===== src/rtl/rng_share_if.sv =====
// Handshake bundle between the neuron-core noise ports and the shared RNG arbiter.
// The master side issues requests and seeds; the slave side returns granted bytes.
interface rng_share_if #(
  parameter int NUM_REQ = 4
);
  localparam int ID_W = $clog2(NUM_REQ);

  logic               seed_load;
  logic [31:0]        seed_value;
  logic [NUM_REQ-1:0] req;
  logic [NUM_REQ-1:0] grant;
  logic               rand_valid;
  logic [7:0]         rand_data;
  logic [ID_W-1:0]    rand_id;
  logic               ready;

  modport master (
    output seed_load, seed_value, req,
    input  grant, rand_valid, rand_data, rand_id, ready
  );

  modport slave (
    input  seed_load, seed_value, req,
    output grant, rand_valid, rand_data, rand_id, ready
  );
endinterface


===== src/rtl/rng_share_arbiter.sv =====
// 32-bit xorshift (13/17/5) noise source shared round-robin among NUM_REQ requesters;
// each grant advances the generator one step and hands out one byte.
//   state    | meaning
//   S_WARMUP | discarding cnt generator steps after reset/reseed, no grants
//   S_RUN    | one step and one byte per grant, generator idle without requests
module rng_share_arbiter #(
  parameter int          NUM_REQ = 4,
  parameter logic [31:0] SEED    = 32'd2463534242,
  parameter int          WARMUP  = 8
) (
  input  logic       clk,
  input  logic       rst_n,
  rng_share_if.slave bus
);
  localparam int ID_W = $clog2(NUM_REQ);

  typedef enum logic {S_WARMUP, S_RUN} fsm_t;

  fsm_t               r_fsm,   w_fsm_nxt;
  logic [31:0]        r_state, w_state_nxt;
  logic [7:0]         r_cnt,   w_cnt_nxt;
  logic [ID_W-1:0]    r_ptr,   w_ptr_nxt;
  logic [NUM_REQ-1:0] r_grant, w_grant_nxt;
  logic               r_valid, w_valid_nxt;
  logic [7:0]         r_data,  w_data_nxt;
  logic [ID_W-1:0]    r_id,    w_id_nxt;

  logic [31:0]        w_step;
  logic [ID_W-1:0]    w_winner;
  logic [ID_W-1:0]    w_ptr_after;
  logic               w_any;

  function automatic logic [31:0] xs_step(input logic [31:0] s);
    logic [31:0] t;
    t = s ^ (s << 13);
    t = t ^ (t >> 17);
    t = t ^ (t << 5);
    return t;
  endfunction

  assign w_step = xs_step(r_state);
  assign w_any  = |bus.req;

  // First set request bit at or after the pointer, wrapping at NUM_REQ-1.
  always_comb begin
    logic found;
    found    = 1'b0;
    w_winner = '0;
    for (int i = 0; i < NUM_REQ; i++) begin
      int idx;
      idx = int'(r_ptr) + i;
      if (idx >= NUM_REQ) idx = idx - NUM_REQ;
      if (!found && bus.req[idx[ID_W-1:0]]) begin
        found    = 1'b1;
        w_winner = idx[ID_W-1:0];
      end
    end
  end

  assign w_ptr_after = (w_winner == ID_W'(NUM_REQ - 1)) ? '0 : w_winner + 1'b1;

  always_comb begin
    w_fsm_nxt   = r_fsm;
    w_state_nxt = r_state;
    w_cnt_nxt   = r_cnt;
    w_ptr_nxt   = r_ptr;
    w_grant_nxt = '0;
    w_valid_nxt = 1'b0;
    w_id_nxt    = '0;
    w_data_nxt  = r_data;

    // Reseed overrides any pending grant; the pointer is deliberately kept.
    if (bus.seed_load) begin
      w_state_nxt = (bus.seed_value == 32'd0) ? SEED : bus.seed_value;
      w_cnt_nxt   = 8'(WARMUP);
      w_fsm_nxt   = S_WARMUP;
    end else begin
      case (r_fsm)
        S_WARMUP: begin
          if (r_cnt != 8'd0) begin
            w_state_nxt = w_step;
            w_cnt_nxt   = r_cnt - 8'd1;
          end else begin
            w_fsm_nxt = S_RUN;
          end
        end
        S_RUN: begin
          if (w_any) begin
            w_state_nxt           = w_step;
            w_grant_nxt[w_winner] = 1'b1;
            w_valid_nxt           = 1'b1;
            w_id_nxt              = w_winner;
            w_data_nxt            = w_step[7:0];
            w_ptr_nxt             = w_ptr_after;
          end
        end
        default: w_fsm_nxt = S_WARMUP;
      endcase
    end
  end

  always_ff @(posedge clk or negedge rst_n) begin
    if (!rst_n) begin
      r_fsm   <= S_WARMUP;
      r_state <= SEED;
      r_cnt   <= 8'(WARMUP);
      r_ptr   <= '0;
      r_grant <= '0;
      r_valid <= 1'b0;
      r_data  <= 8'd0;
      r_id    <= '0;
    end else begin
      r_fsm   <= w_fsm_nxt;
      r_state <= w_state_nxt;
      r_cnt   <= w_cnt_nxt;
      r_ptr   <= w_ptr_nxt;
      r_grant <= w_grant_nxt;
      r_valid <= w_valid_nxt;
      r_data  <= w_data_nxt;
      r_id    <= w_id_nxt;
    end
  end

  assign bus.grant      = r_grant;
  assign bus.rand_valid = r_valid;
  assign bus.rand_data  = r_data;
  assign bus.rand_id    = r_id;
  assign bus.ready      = (r_fsm == S_RUN);
endmodule


===== src/flat_wrapper.sv =====
// flat-port wrapper written by rule: the top's interface ports become plain ports
module rng_share_arbiter_flat 
#(
  parameter int          NUM_REQ = 4,
  parameter logic [31:0] SEED    = 32'd2463534242,
  parameter int          WARMUP  = 8
)
  (clk, rst_n, bus_seed_load, bus_seed_value, bus_req, bus_grant, bus_rand_valid, bus_rand_data, bus_rand_id, bus_ready);
  rng_share_if #(.NUM_REQ(NUM_REQ)) bus_i ();
  input  logic clk;
  input  logic rst_n;
  input wire logic [$bits(bus_i.seed_load)-1:0] bus_seed_load;
  input wire logic [$bits(bus_i.seed_value)-1:0] bus_seed_value;
  input wire logic [$bits(bus_i.req)-1:0] bus_req;
  output wire logic [$bits(bus_i.grant)-1:0] bus_grant;
  output wire logic [$bits(bus_i.rand_valid)-1:0] bus_rand_valid;
  output wire logic [$bits(bus_i.rand_data)-1:0] bus_rand_data;
  output wire logic [$bits(bus_i.rand_id)-1:0] bus_rand_id;
  output wire logic [$bits(bus_i.ready)-1:0] bus_ready;
  assign bus_i.seed_load = bus_seed_load;
  assign bus_i.seed_value = bus_seed_value;
  assign bus_i.req = bus_req;
  assign bus_grant = bus_i.grant;
  assign bus_rand_valid = bus_i.rand_valid;
  assign bus_rand_data = bus_i.rand_data;
  assign bus_rand_id = bus_i.rand_id;
  assign bus_ready = bus_i.ready;
  rng_share_arbiter #(.NUM_REQ(NUM_REQ), .SEED(SEED), .WARMUP(WARMUP)) u_core (.clk(clk), .rst_n(rst_n), .bus(bus_i));
endmodule

===== config.mk =====
export PLATFORM = ihp-sg13g2
export DESIGN_NAME = rng_share_arbiter_flat
export DESIGN_NICKNAME = d
export VERILOG_FILES = /design/src/rtl/rng_share_if.sv /design/src/rtl/rng_share_arbiter.sv /design/src/flat_wrapper.sv
export SDC_FILE = /design/constraint.sdc
export NUM_CORES = 1
export LEC_CHECK = 0
export BUFFER_PORTS_ARGS = -buffer_cell sg13g2_buf_4
export CORE_ASPECT_RATIO = 1.1
export CORE_UTILIZATION = 56
export CTS_CLUSTER_SIZE = 4
export DETAILED_ROUTE_END_ITERATION = 6
export PLACE_DENSITY_LB_ADDON = 0.1
export SYNTH_ARGS = -nofsm -noshare
export SYNTH_HDL_FRONTEND = slang
export SYNTH_SLANG_ARGS = --single-unit

===== constraint.sdc =====
create_clock -name clk -period 2 [get_ports clk]
set_clock_uncertainty 0.15 [all_clocks]
set_input_delay 0.1 -clock clk [delete_from_list [all_inputs] [get_ports clk]]
set_output_delay 0.1 -clock clk [all_outputs]
set_load 0.02 [all_outputs]

# After elaboration in Yosys (flattened, before gate mapping)
# Index checks and enable logic that the tools add are counted.
# op_classes
bitwise_logic	5
magnitude_cmp	10
reduce_logical	14
mul	0
div_mod_pow	0
add_sub_neg	9
n_mux	42
shifts	0
n_eq_ne	4
# op_table
cell	n
two-way mux 32 bit	4
case mux 32 bit (2 select lines)	1
bitwise XOR 32 bit	2
logical NOT 32 bit	1
bitwise XOR 32 x 15 -> 32 bit	1
two-way mux 2 bit	12
two-way mux 8 bit	3
< comparator 2 x 3 -> 1 bit (second input constant)	5
two-way mux 1 bit	14
two-way mux 4 bit	3
greater-or-equal comparator 3 bit (second input constant)	3
binary-select mux 1 bit (select 2 bit)	4
nonzero test 8 bit	1
subtractor 2 x 1 -> 2 bit (second input constant)	4
subtractor 8 x 1 -> 8 bit (second input constant)	1
adder 2 x 2 -> 3 bit (second input constant)	2
logical AND 1 bit	4
AND reduction 2 bit	2
OR reduction 4 bit	1
adder 2 x 1 -> 3 bit (second input constant)	1
greater-or-equal comparator 2 x 3 -> 1 bit (second input constant)	1
logical NOT 1 bit	3
inequality test 3 x 2 -> 1 bit (second input constant)	1
inequality test 3 bit (second input constant)	1
8 further kinds	9
# totals
in_bits	39
wordCells	92
n_memories	0
out_inout_bits	16
latchBits	0
ram_bits	0
reg_bits	58
mem_bits_ro	0

# Longest topological paths before layout
# Gate-level depths: netlist of run 1.
# depth
ltp_word	21
mapped_depth	8
depth_no_buf	5

# Least setup slack after synthesis of run 1
# OpenSTA, ideal clock, no wires.
# synth_path
path_type	reg-to-reg
from	register u_core.r_cnt[0]
to	register u_core.r_state[13]
setup_slack_ps	697
t_arrival_ps	1025
n_path_buf	3
synth_period_minus_slack_ps	1303
setup_ps	127
stages_incl_launch_ff	9
required_time_ps	1723
cell_sequence	dfrbpq_1 -> or4_1 -> or4_1 -> buf_4 -> nand2_1 -> buf_8 -> buf_4 -> nand2_1 -> a22oi_1
# synth_via
elab_chain_len	3
# synth_rtl
element	line_no	rtl
start: declaration	rng_share_arbiter.sv:21	logic [7:0] r_cnt, w_cnt_nxt;
start signal: assignment	rng_share_arbiter.sv:106	r_cnt <= 8'(WARMUP);
start signal: assignment	rng_share_arbiter.sv:115	r_cnt <= w_cnt_nxt;
nonzero test 8 bit	rng_share_arbiter.sv:80	if (r_cnt != 8'd0) begin
inequality test 3 x 2 -> 1 bit (no source line)	-	
AND reduction 2 bit (no source line)	-	
end signal: assignment	rng_share_arbiter.sv:114	r_state <= w_state_nxt;
end: declaration	rng_share_arbiter.sv:20	logic [31:0] r_state, w_state_nxt;
# Every way passes these cells.
# A chain may end at the register's enable or synchronous reset.

# Worst setup path in the final report of run 1
# layout_path
from	register u_core.r_ptr[1]
to	register u_core.r_grant[1], in the netlist u_core.bus.grant[1]
# layout_via
elab_chain_len	21
word_cells_on_any_way	44
cone_classes	add/sub (7); order compare (6); mux (24); reduce/logical (7)
# layout_rtl
element	line_no	rtl
start: declaration	rng_share_arbiter.sv:22	logic [ID_W-1:0] r_ptr, w_ptr_nxt;
start signal: assignment	rng_share_arbiter.sv:116	r_ptr <= w_ptr_nxt;
parallel branches: the longest is 13 deep, another holds adder 2 x 1 -> 3 bit	-	
two-way mux 2 bit (*)	rng_share_arbiter.sv:53	if (!found && bus.req[idx[ID_W-1:0]]) begin
< comparator 2 x 3 -> 1 bit (not written as such) or greater-or-equal comparator 2 x 1 -> 1 bit (tied branches)	rng_share_arbiter.sv:90	w_grant_nxt[w_winner] = 1'b1;
logical AND 1 bit (not written as such)	rng_share_arbiter.sv:90	
two-way mux 1 bit (not written as such)	rng_share_arbiter.sv:90	
demux 1 bit (select 2 bit) (*)	rng_share_arbiter.sv:90	
two-way mux 4 bit (*)	rng_share_arbiter.sv:88	if (w_any) begin
two-way mux 4 bit (*)	rng_share_arbiter.sv:78	case (r_fsm)
two-way mux 4 bit (*)	rng_share_arbiter.sv:73	if (bus.seed_load) begin
via u_core.w_grant_nxt[1]	rng_share_arbiter.sv:23	logic [NUM_REQ-1:0] r_grant, w_grant_nxt;
end signal: assignment	rng_share_arbiter.sv:117	r_grant <= w_grant_nxt;
end: declaration	rng_share_arbiter.sv:23	
# Mark *: on every way through the listed nets, which the timed path passes. The select of a mux whose other input is x is not followed.

==> results of run 1 <==
how the worst min path moves through the flow:
stage               depth (start not counted)                from                        endpoint  slack (ns)
finish                                      6  bus_seed_value[31]  u_core.r_state[18]$_DFFE_PN1P_        0.13
CTS                                         6  bus_seed_value[31]  u_core.r_state[18]$_DFFE_PN1P_        0.12
floorplan                                   0               rst_n   u_core.bus.grant[0]$_DFF_PN0_        0.05
detailed placement                          3  bus_seed_value[29]  u_core.r_state[29]$_DFFE_PN0P_        0.12
global route                                6  bus_seed_value[31]  u_core.r_state[18]$_DFFE_PN1P_        0.15
global placement                            3  bus_seed_value[27]  u_core.r_state[27]$_DFFE_PN0P_        0.12
worst max-delay path, delay by kind of cell (launching register included):
family,cells,cell delay (ns)
compound gates,2,0.20
flops,1,0.28
simple gates,3,0.32
buf+inv,2,0.85
synth_stat cells (all sizes together):
| cell | number |
|---|---|
| inv | 11 |
| nand4 | 2 |
| xor2 | 18 |
| nand2 | 24 |
| or3 | 4 |
| xnor2 | 59 |
| nor4 | 13 |
| nand3 | 15 |
| nor3 | 11 |
| and3 | 1 |
| buf | 22 |
| a21oi | 8 |
| a221oi | 5 |
| nor2b | 14 |
| o21ai | 18 |
| nand3b | 11 |
| nand2b | 7 |
| dfrbpq | 58 |
| nor2 | 26 |
| or4 | 11 |
| and2 | 2 |
| or2 | 3 |
| a22oi | 18 |
| mux2 | 9 |
logic make-up (layout without fill, tap and decap cells):
group,after synthesis,count (layout)
compound gates,49,49
xor+xnor,77,77
buf+inv,33,168
flops,58,58
mux,9,9
simple gates,144,144
power groups by stage:
stage               Combinational (uW)  Sequential (uW)  Clock [uW]
floorplan                         2230             2530           0
global placement                  2760             2590           0
detailed placement                2810             2600           0
CTS                               2960             2590         964
global route                      3290             2640        1020
finish                            3020             2600         954
cell type report:
cell class	instances	share of cell area (%)
multi-input cells	279	38.3
flip-flops and latches	58	34.1
repair buffers	134	21.8
clock buffers	17	4.70
inverters	11	0.719
clock inverters	6	0.392
state kept, by name, summed over array words and instances (netlist names):
signal,count
u_core.bus.ready,1
u_core.bus.rand_valid,1
u_core.r_state,32
u_core.bus.rand_data,8
u_core.bus.rand_id,2
u_core.r_ptr,2
u_core.r_cnt,8
u_core.bus.grant,4
stage by stage:
step / hold WS [ns] / total power [uW]
floorplan: 0.0456 / 4750
global placement: 0.118 / 5350
detailed placement: 0.120 / 5410
CTS: 0.117 / 6520
global route: 0.151 / 6950
finish: 0.132 / 6570
per-layer routing:
layer   up-vias  track usage, %  share of wire, %
Metal3      130            14.7                41
Metal2     1493            26.6                53
Metal4        4           0.114               5.7
Metal1     1592               -                 -
Metal5        -               0             0.043
repair_timing:
item | in CTS | in global routing
setup buffers | 0 | 0
hold buffers | 49 | 0
hold endpoints to repair | 46 | 0
==> impl_results.md, run 1 <==
* RSZ-0062 raised after global routing: false
* Clock power frac at 14.5%
* CP Max Fanout at 8
* Ratio of cells with drive above 1 in the final layout at 16.4%
* FMAX at 0.524 GHz
* First-pass GRT wire length at 22.1 mm
* Vias in the first global route at 3246
* Setup tns final at 0 ns
* Post-synth top area share at 45.0%
* Core area at 0.0110 mm2
* IO Port Bufs at 54
* Most frequent cells in the layout: xnor2_1 (59), dfrbpq_1 (58), buf_4 (55)
* Cell Area, Synth at 0.00631 mm2
* Min-Delay Path Class: input pin to flop
* Status: finished, violations left
* CTS resizes at 0
* CTS tree: built
* Initial antenna violation count at 0
* Pwr dens at 789 mW/mm2
* Failing checks: max-fanout violations
* R2r endpoint: u_core.bus.grant[1]$_DFF_PN0_
* Slew Limit Fails at 0
* CP startpoint kind: flop
* Power Internal at 4410 uW
* Synth area leader: dfrbpq_1
* Net Sw Frac at 32.9%
* Crit path to: u_core.bus.grant[1]$_DFF_PN0_
* Req. time, crit path at 2.06 ns
* Peak VDD IR at 0.00658 V
* Worst reg2reg setup slack at 0.09 ns
* Post-synthesis compound-gate area fraction at 7.98%
* Most common cell after layout, fill and taps aside: xnor2_1
* Worst R2R Start: u_core.r_ptr[1]$_DFFE_PN0P_
* WL/cell at 27.9 um
* # DRC at 0
* Tap Cells at 0
* RD Place Congestion at 0.504
* Worst skew pair latency at 0.33 ns
* Cell mode on critical path: dlygate4sd3_1
* Area contributors post-synth: dfrbpq_1 (45%), xnor2_1 (14%), xor2_1 (4.1%), a22oi_1 (3.1%), nand2_1 (2.6%)
* Leak at 0.244 uW
* Ant diodes at 0
* Die area at 0.0199 mm2
* Flop pwr share at 39.5%
* Post-synthesis simple-gate area fraction at 22.3%
* Crit-path max cell delay at 0.46 ns
* DRT iter0 DRCs at 249
* Final Net Count at 540
* Metal3 wire len at 5.76 mm
* Standard-cell row count at 29
* Worst-Margin Slew at 0.316 ns
* Final period util at 95.4%
* WL final at 14.1 mm
* Num Clock Sinks at 58
* DR pass1 iterations at 5
* Fillers at 468
* Tmin final at 1.91 ns
* Fin area at 0.00833 mm2
* Fin worst setup slack at 0.0923 ns
* Via density at 6.37
* Syn Nets at 409
* Largest net degree at the start of global routing at 17
* CP Cell Sequence: nand2b_1 > a21oi_1 > dlygate4sd3_1 > a221oi_1 > dlygate4sd3_1 > and2_1 > nor2b_1
* Xor and xnor area share after synthesis at 17.7%
* Multi-input logic area at 0.00319 mm2
* Reg2reg path depth at 7
* Worst Setup End Kind: flop
* Cell Count, Final, Fillers Out at 505
* Synth Warn # at 1
* Gr ovfl total at 0
* Slew headroom at 87.4%
* Library cells used by synthesis at 33
* Critical path class: flop to flop
* Initial Util at 57.1%
* Max-fanout violation count at 1
* Antenna Nets Post-Route at 0
* Die height at 146 um
* Main combinational cell family by area after synthesis: simple AND/OR/NAND/NOR gates
* Hold violation total from the final report at 0
* Die Wd at 136 um
* Setup WS pre-CTS at 0.368 ns
* Layout Utilization at 75.4%
* Wire length on Metal4 at 798 um
* P_sw at 2160 uW
* Dpl hpwl at 9.95 mm
* FF+latch area at 0.00284 mm2
* Setup-failing EPs final at 0
* Max clock buf depth at 2
* Crit-path slowest cell: dlygate4sd3_1
* Critical Path AT at 1.97 ns
* Synthesized instance count at 370
* Synth Register Bits at 58
* Max Cap Viol at 0
* Placed Area at 0.00711 mm2
* Post-synthesis mux area share at 2.59%
* Routed via count at 3219
* Synthesis-to-layout area growth at 32.0%
* Synthesized area per cell at 17.1 um2
* H-tree Lvls at 4
* DRT Metal2 WL at 7.53 mm
* CTS Buf Count at 17
* Cells after DPL at 433
* Clock Pin Slew Worst Setup and Hold Paths at 0.03 ns
* Register area share after synthesis at 45.0%
* CP startpoint: u_core.r_ptr[1]$_DFFE_PN0P_
* Clock root cell: buf_4
* Combinational Power Share at 45.9%
* Global Route Usage Sum at 10.1%
* IO Pins at 55
Power figures use the tool's default switching activity.
==> run 2, diff against run 1 <==
--- a/config.mk
+++ b/config.mk
@@ -7,6 +7,7 @@
 export LEC_CHECK = 0
 export BUFFER_PORTS_ARGS = -buffer_cell sg13g2_buf_4
 export CORE_ASPECT_RATIO = 1.1
+export CORE_MARGIN = 18
 export CORE_UTILIZATION = 56
 export CTS_CLUSTER_SIZE = 4
 export DETAILED_ROUTE_END_ITERATION = 6
==> run 2 against run 1 <==
The run still ends with max-fanout violations unresolved. Critical endpoint is now u_core.r_state[28]$_DFFE_PN1P_. First-iteration DRC count down 29%. Sequential power barely moved. Final cell count increased by 3.4%. Clock-buffer cell count unchanged. Global-route usage down 0.12 points. Critical path depth grew 2. Core utilization increased by 2.2 points.
==> impl_results.md, run 2 (same netlist as run 1, synthesis figures left out) <==
* Ant diodes at 0 (unchanged)
* Final Net Count at 557 (+3.1%)
* CP startpoint kind: input pin
* Peak VDD IR at 0.00635 V (-3.5%)
* Die Wd at 137 um (+0.73%)
* Status: finished, violations left
* Tmin final at 1.96 ns (+0.0521 ns)
* Leak at 0.231 uW (-5.0%)
* Crit path to: u_core.r_state[28]$_DFFE_PN1P_
* Fillers at 457 (-2.4%)
* Layout Utilization at 77.6% (+2.2 points)
* Biggest register: u_core.r_state
* RD Place Congestion at 0.505 (+0.26%)
* Req. time, crit path at 2.06 ns (about the same)
* Global Route Usage Sum at 9.94% (-0.12 points)
* Final period util at 98.0% (+2.6 points)
* Max clock buf depth at 2 (unchanged)
* DR pass1 iterations at 4 (-1)
* IO Pins at 55 (unchanged)
* Core area at 0.0110 mm2 (unchanged)
* H-tree Lvls at 4 (unchanged)
* Most common cell after layout, fill and taps aside: xnor2_1
* CTS tree: built
* Tap Cells at 0 (unchanged)
* Power, Total at 6690 uW (+1.7%)
* FMAX at 0.510 GHz (-2.7%)
* Initial Util at 57.1% (unchanged)
* Critical path class: input pin to flop
* Vias in the first global route at 3344 (+3.0%)
* Worst Setup End Kind: flop
* CP startpoint: bus_seed_value[7]
* Antenna Nets Post-Route at 0 (unchanged)
* Hold violation total from the final report at 0 (unchanged)
* Worst-Margin Slew at 0.314 ns (-0.00274 ns)
* First-pass GRT wire length at 22.3 mm (+1.2%)
* CTS Buf Count at 17 (unchanged)
* Synthesis-to-layout area growth at 35.9%
* P_sw at 2140 uW (-1.1%)
* Combinational Power Share at 47.0% (+1.1 points)
* Slew Limit Fails at 0 (unchanged)
* Die height at 147 um (+0.68%)
* Clock root cell: buf_4
* Worst R2R Start: u_core.r_ptr[1]$_DFFE_PN0P_
* Max Cap Viol at 0 (unchanged)
* Flop pwr share at 38.8% (-0.7 points)
* Worst skew pair latency at 0.33 ns (about the same)
* Min-Delay Path Class: flop to flop
* Gr ovfl total at 0 (unchanged)
* Critical Path AT at 2.02 ns (+0.05 ns)
* Max-fanout violation count at 1 (unchanged)
* Via density at 6.27 (-1.6%)
* # DRC at 0 (unchanged)
* Fin worst setup slack at 0.0403 ns (-0.0521 ns)
* Num Clock Sinks at 58 (unchanged)
* Clock Pin Slew Worst Setup and Hold Paths at 0.03 ns (about the same)
* Die area at 0.0202 mm2 (+1.4%)
* Standard-cell row count at 29 (unchanged)
* Setup-failing EPs final at 0 (unchanged)
* Failing checks: max-fanout violations
* Dpl hpwl at 9.92 mm (-0.30%)
* Clock power frac at 14.2% (-0.3 points)
* Net Sw Frac at 31.9% (-0.92 points)
* IO Port Bufs at 54 (unchanged)
* R2r endpoint: u_core.bus.grant[1]$_DFF_PN0_
* Cells after DPL at 434 (+0.23%)
* WL/cell at 27.0 um (-3.2%)
* Ratio of cells with drive above 1 in the final layout at 17.2% (+0.81 points)
* Power Internal at 4550 uW (+3.1%)
* Worst reg2reg setup slack at 0.08 ns (about the same)
* Setup tns final at 0 ns (unchanged)
* Routed via count at 3273 (+1.7%)
* Reg2reg path depth at 7 (unchanged)
* WL final at 14.1 mm (about the same)
* Pwr dens at 780 mW/mm2 (-1.2%)
* Max reg flops at 32 (unchanged)
* Largest net degree at the start of global routing at 17 (unchanged)
* Setup WS pre-CTS at 0.372 ns (+0.00354 ns)
* Slew headroom at 87.5% (+0.11 points)
* CP Max Fanout at 7 (-1)
* Cell Count, Final, Fillers Out at 522 (+3.4%)
* Initial antenna violation count at 0 (unchanged)
* Most frequent cells in the layout: xnor2_1 (59), dfrbpq_1 (58), dlygate4sd3_1 (56)
* DRT iter0 DRCs at 178 (-29%)
## run 2: cell count changes in the layout (fill, tap and decap cells not counted), moves of 4 or more
cell	previous run	this run
nor4_1	11	7
buf_1	29	37
dlygate4sd3_1	49	56
nor4_2	2	6
## run 2: layout make-up
type	count	area, um2	area share (%)
clock buffer	17	392	4.57
clock inverter	6	32.7	0.381
inverter	11	59.9	0.698
multi-input combinational	279	3240	37.8
sequential	58	2840	33.1
timing repair buffer	151	2010	23.4
## run 2: metal layers
metal / up-vias / wire length (um) / track usage [%]
Metal4: 0 / 843 / 0.305
Metal1: 1627 / - / -
Metal2: 1519 / 7410 / 26.5
Metal3: 127 / 5860 / 14.6
Metal5: - / 0 / 0
## run 2: worst min path at each step
| stage | slack (ns) | to | from | depth (start not counted) |
|---|---|---|---|---|
| floorplan | 0.05 | u_core.bus.grant[0]$_DFF_PN0_ | rst_n | 0 |
| global placement | 0.11 | u_core.r_state[30]$_DFFE_PN0P_ | bus_seed_value[30] | 3 |
| detailed placement | 0.12 | u_core.r_state[30]$_DFFE_PN0P_ | bus_seed_value[30] | 3 |
| CTS | 0.16 | u_core.bus.rand_data[0]$_DFFE_PN0P_ | u_core.bus.rand_data[0]$_DFFE_PN0P_ | 2 |
| global route | 0.16 | u_core.r_state[30]$_DFFE_PN0P_ | bus_seed_value[30] | 4 |
| finish | 0.16 | u_core.bus.rand_data[0]$_DFFE_PN0P_ | u_core.bus.rand_data[0]$_DFFE_PN0P_ | 2 |
## run 2: critical path, cell delays in order
cell and delay, ns:
dlygate4sd3_1 0.38, buf_4 0.09, nor4_2 0.18, nand4_1 0.17, or2_2 0.22, nand3b_1 0.06
dlygate4sd3_1 0.37, a22oi_1 0.05, dlygate4sd3_1 0.40
## run 2: repair_timing
action,CTS,global route
setup buffers,0,8
endpoints found under the setup margin,0,5
resized for setup,0,7
hold buffers,58,0
hold endpoints to repair,41,0
## run 2: through the flow
stage / area, um2 / hold slack (ns)
detailed placement: 7110 / 0.122
floorplan: 6310 / 0.0456
global placement: 7110 / 0.112
global route: 8580 / 0.160
CTS: 8490 / 0.157
finish: 8580 / 0.161
## run 2: power by group through the flow
stage	Sequential, uW	Combinational (uW)	Clock, uW
floorplan	2530	2230	0
global placement	2590	2760	0
detailed placement	2600	2790	0
CTS	2590	3110	964
global route	2640	3440	1020
finish	2590	3140	950
==> run 3, diff against run 2 <==
==> constraint.sdc (replaced) <==
create_clock -name clk -period 2.2 [get_ports clk]
set_clock_uncertainty 0.15 [all_clocks]
set_input_delay 0.11 -clock clk [delete_from_list [all_inputs] [get_ports clk]]
set_output_delay 0.11 -clock clk [all_outputs]
set_load 0.02 [all_outputs]
==> run 3 against run 2 <==
The flow still finishes with violations (max-fanout violations). Non-clock buffer count is 27 lower. First-iteration DRC count increased by 17%. Sequential power shrank 9.3%. Largest power group unchanged. Cell area down 4.8%. Setup slack better by 0.28 ns. Clock-buffer cell count unchanged. Hold slack worse by 0.13 ns. Wire length is 2.7% lower. Register-to-register slack better by 0.24 ns. Sequential cell count unchanged. Critical endpoint is now u_core.bus.grant[3]$_DFF_PN0_. Global-route usage shrank 0.16 points. Power down 12%.
==> impl_results.md, run 3 (same netlist as run 1, synthesis figures left out) <==
* Status: finished, violations left
* Failing checks: max-fanout violations
* Peak VDD IR at 0.0136 V (+110%)
* First-pass GRT wire length at 21.8 mm (-2.4%)
* Slew headroom at 85.2% (-2.2 points)
* Synthesis-to-layout area growth at 29.4%
* Core area at 0.0110 mm2 (unchanged)
* Initial Util at 57.1% (unchanged)
* Fillers at 473 (+3.5%)
* Fin area at 0.00817 mm2 (-4.8%)
* WL/cell at 27.8 um (+2.6%)
* Placed Area at 0.00711 mm2 (-0.13%)
* Pwr dens at 721 mW/mm2 (-7.6%)
* Combinational Power Share at 45.3% (-1.7 points)
* DR pass1 iterations at 4 (unchanged)
* Worst skew pair latency at 0.33 ns (about the same)
* Max-fanout violation count at 1 (unchanged)
* Leak at 0.250 uW (+7.8%)
* WL final at 13.7 mm (-2.7%)
* Setup WS pre-CTS at 0.550 ns (+0.179 ns)
* Max reg flops at 32 (unchanged)
* Ratio of cells with drive above 1 in the final layout at 16.6% (-0.68 points)
* Die Wd at 137 um (unchanged)
* IO Pins at 55 (unchanged)
* Fin worst setup slack at 0.324 ns (+0.284 ns)
* FF+latch area at 0.00284 mm2 (unchanged)
* Final Net Count at 530 (-4.8%)
* DRT iter0 DRCs at 208 (+17%)
* Tap Cells at 0 (unchanged)
* Worst R2R Start: u_core.r_ptr[1]$_DFFE_PN0P_
* Vias in the first global route at 3231 (-3.4%)
* Biggest register: u_core.r_state
* Via density at 6.36 (+1.4%)
* Multi-input logic area at 0.00319 mm2 (-1.5%)
* Critical path class: flop to flop
* H-tree Lvls at 4 (unchanged)
* Tmin final at 1.88 ns
* Standard-cell row count at 29 (unchanged)
* Clock root cell: buf_4
* Max Cap Viol at 0 (unchanged)
* Dpl hpwl at 9.89 mm (-0.27%)
* Hold violation total from the final report at 0 (unchanged)
* Req. time, crit path at 2.26 ns (+0.20 ns)
* Power Internal at 3950 uW (-13%)
* CP Max Fanout at 8 (+1)
* Flop pwr share at 40.0% (+1.2 points)
* RD Place Congestion at 0.506 (about the same)
* Initial antenna violation count at 0 (unchanged)
* CP startpoint kind: flop
* Clock Pin Slew Worst Setup and Hold Paths at 0.03 ns (about the same)
* Worst-Margin Slew at 0.370 ns (+0.0564 ns)
* CTS tree: built
* Ant diodes at 0 (unchanged)
* RSZ-0062 raised after global routing: false
* CP Cell Sequence: nand2b_1 > a21oi_1 > dlygate4sd3_1 > a221oi_1 > and3_1 > dlygate4sd3_1
* Die height at 147 um (unchanged)
* Routed via count at 3148 (-3.8%)
* FMAX at 0.533 GHz
* Global Route Usage Sum at 9.78% (-0.16 points)
* # DRC at 0 (unchanged)
* Crit-path max cell delay at 0.39 ns (about the same)
* Clock power frac at 14.7% (+0.5 points)
* Max clock buf depth at 2 (unchanged)
* CP startpoint: u_core.r_ptr[1]$_DFFE_PN0P_
* Min-Delay Path Class: input pin to flop
* P_sw at 1930 uW (-9.5%)
* Largest net degree at the start of global routing at 17 (unchanged)
* Crit-path slowest cell: dlygate4sd3_1
* CTS resizes at 0 (unchanged)
* Most frequent cells in the layout: xnor2_1 (59), dfrbpq_1 (58), buf_4 (55)
* CTS Buf Count at 17 (unchanged)
* Die area at 0.0202 mm2 (unchanged)
* Hold Crit Start: bus_req[2]
* Gr ovfl total at 0 (unchanged)
* Final period util at 85.3%
* Layout Utilization at 73.9% (-3.7 points)
* Setup tns final at 0 ns (unchanged)
* Antenna Nets Post-Route at 0 (unchanged)
* Most common cell after layout, fill and taps aside: xnor2_1
* IO Port Bufs at 54 (unchanged)
* Setup-failing EPs final at 0 (unchanged)
* Power, Total at 5880 uW (-12%)
* Num Clock Sinks at 58 (unchanged)
* Cell mode on critical path: dlygate4sd3_1
* Worst Setup End Kind: flop
* Slew Limit Fails at 0 (unchanged)
* Critical Path AT at 1.94 ns (-0.08 ns)
* Net Sw Frac at 32.8% (+0.90 points)
-- run 3: power by group through the flow --
| stage | combinational [uW] | clock, uW | sequential [uW] |
|---|---|---|---|
| finish | 2670 | 863 | 2350 |
| detailed placement | 2560 | 0 | 2360 |
| CTS | 2650 | 877 | 2350 |
| floorplan | 2020 | 0 | 2300 |
| global route | 2920 | 927 | 2390 |
| global placement | 2510 | 0 | 2350 |
-- run 3: layout make-up --
type,instances,area share [%]
Timing Repair Buffer,124,20.2
Multi-Input combinational cell,279,39.1
Clock buffer,17,4.80
Clock inverter,6,0.400
Inverter,11,0.733
Sequential cell,58,34.8
-- run 3: final timing paths --
kind,slack [ns],end,cells past startpoint
worst max-delay path,0.32,u_core.bus.grant[3]$_DFF_PN0_,6
min in group asynchronous,0.19,u_core.r_state[18]$_DFFE_PN1P_,2
worst max register to register,0.32,u_core.bus.grant[3]$_DFF_PN0_,6
worst min-delay path,0.03,u_core.bus.rand_data[4]$_DFFE_PN0P_,4
max in group asynchronous,1.06,u_core.bus.rand_id[1]$_DFF_PN0_,5
worst min register to register,0.16,u_core.bus.rand_data[0]$_DFFE_PN0P_,2
-- run 3: worst max-delay path, delay by kind of cell (launching register included) --
kind / cells / cell delay, ns
buf+inv: 2 / 0.76
simple gates: 2 / 0.32
flops: 1 / 0.26
compound gates: 2 / 0.28
-- run 3: timing repair --
item | 4_1_cts | 5_1_grt
setup buffers | 0 | 0
hold buffers | 40 | 0
endpoints found under the setup margin | 0 | 1
hold endpoints to repair | 45 | 0
-- run 3: per-stage QoR --
step / instances / hold WS (ns)
3_5_place_dp: 433 / 0.129
5_1_grt: 495 / 0.0357
3_3_place_gp: 433 / 0.125
6_report: 495 / 0.0348
4_1_cts: 496 / 0.000232
2_1_floorplan: 370 / 0.0556
-- run 3: routing by layer --
layer   GRT usage (%)  wire length, um  vias to the layer above
Metal2           25.6             6930                     1434
Metal3           14.4             5710                      123
Metal4          0.822             1010                       13
Metal1              -                -                     1578
Metal5              0               89                        -
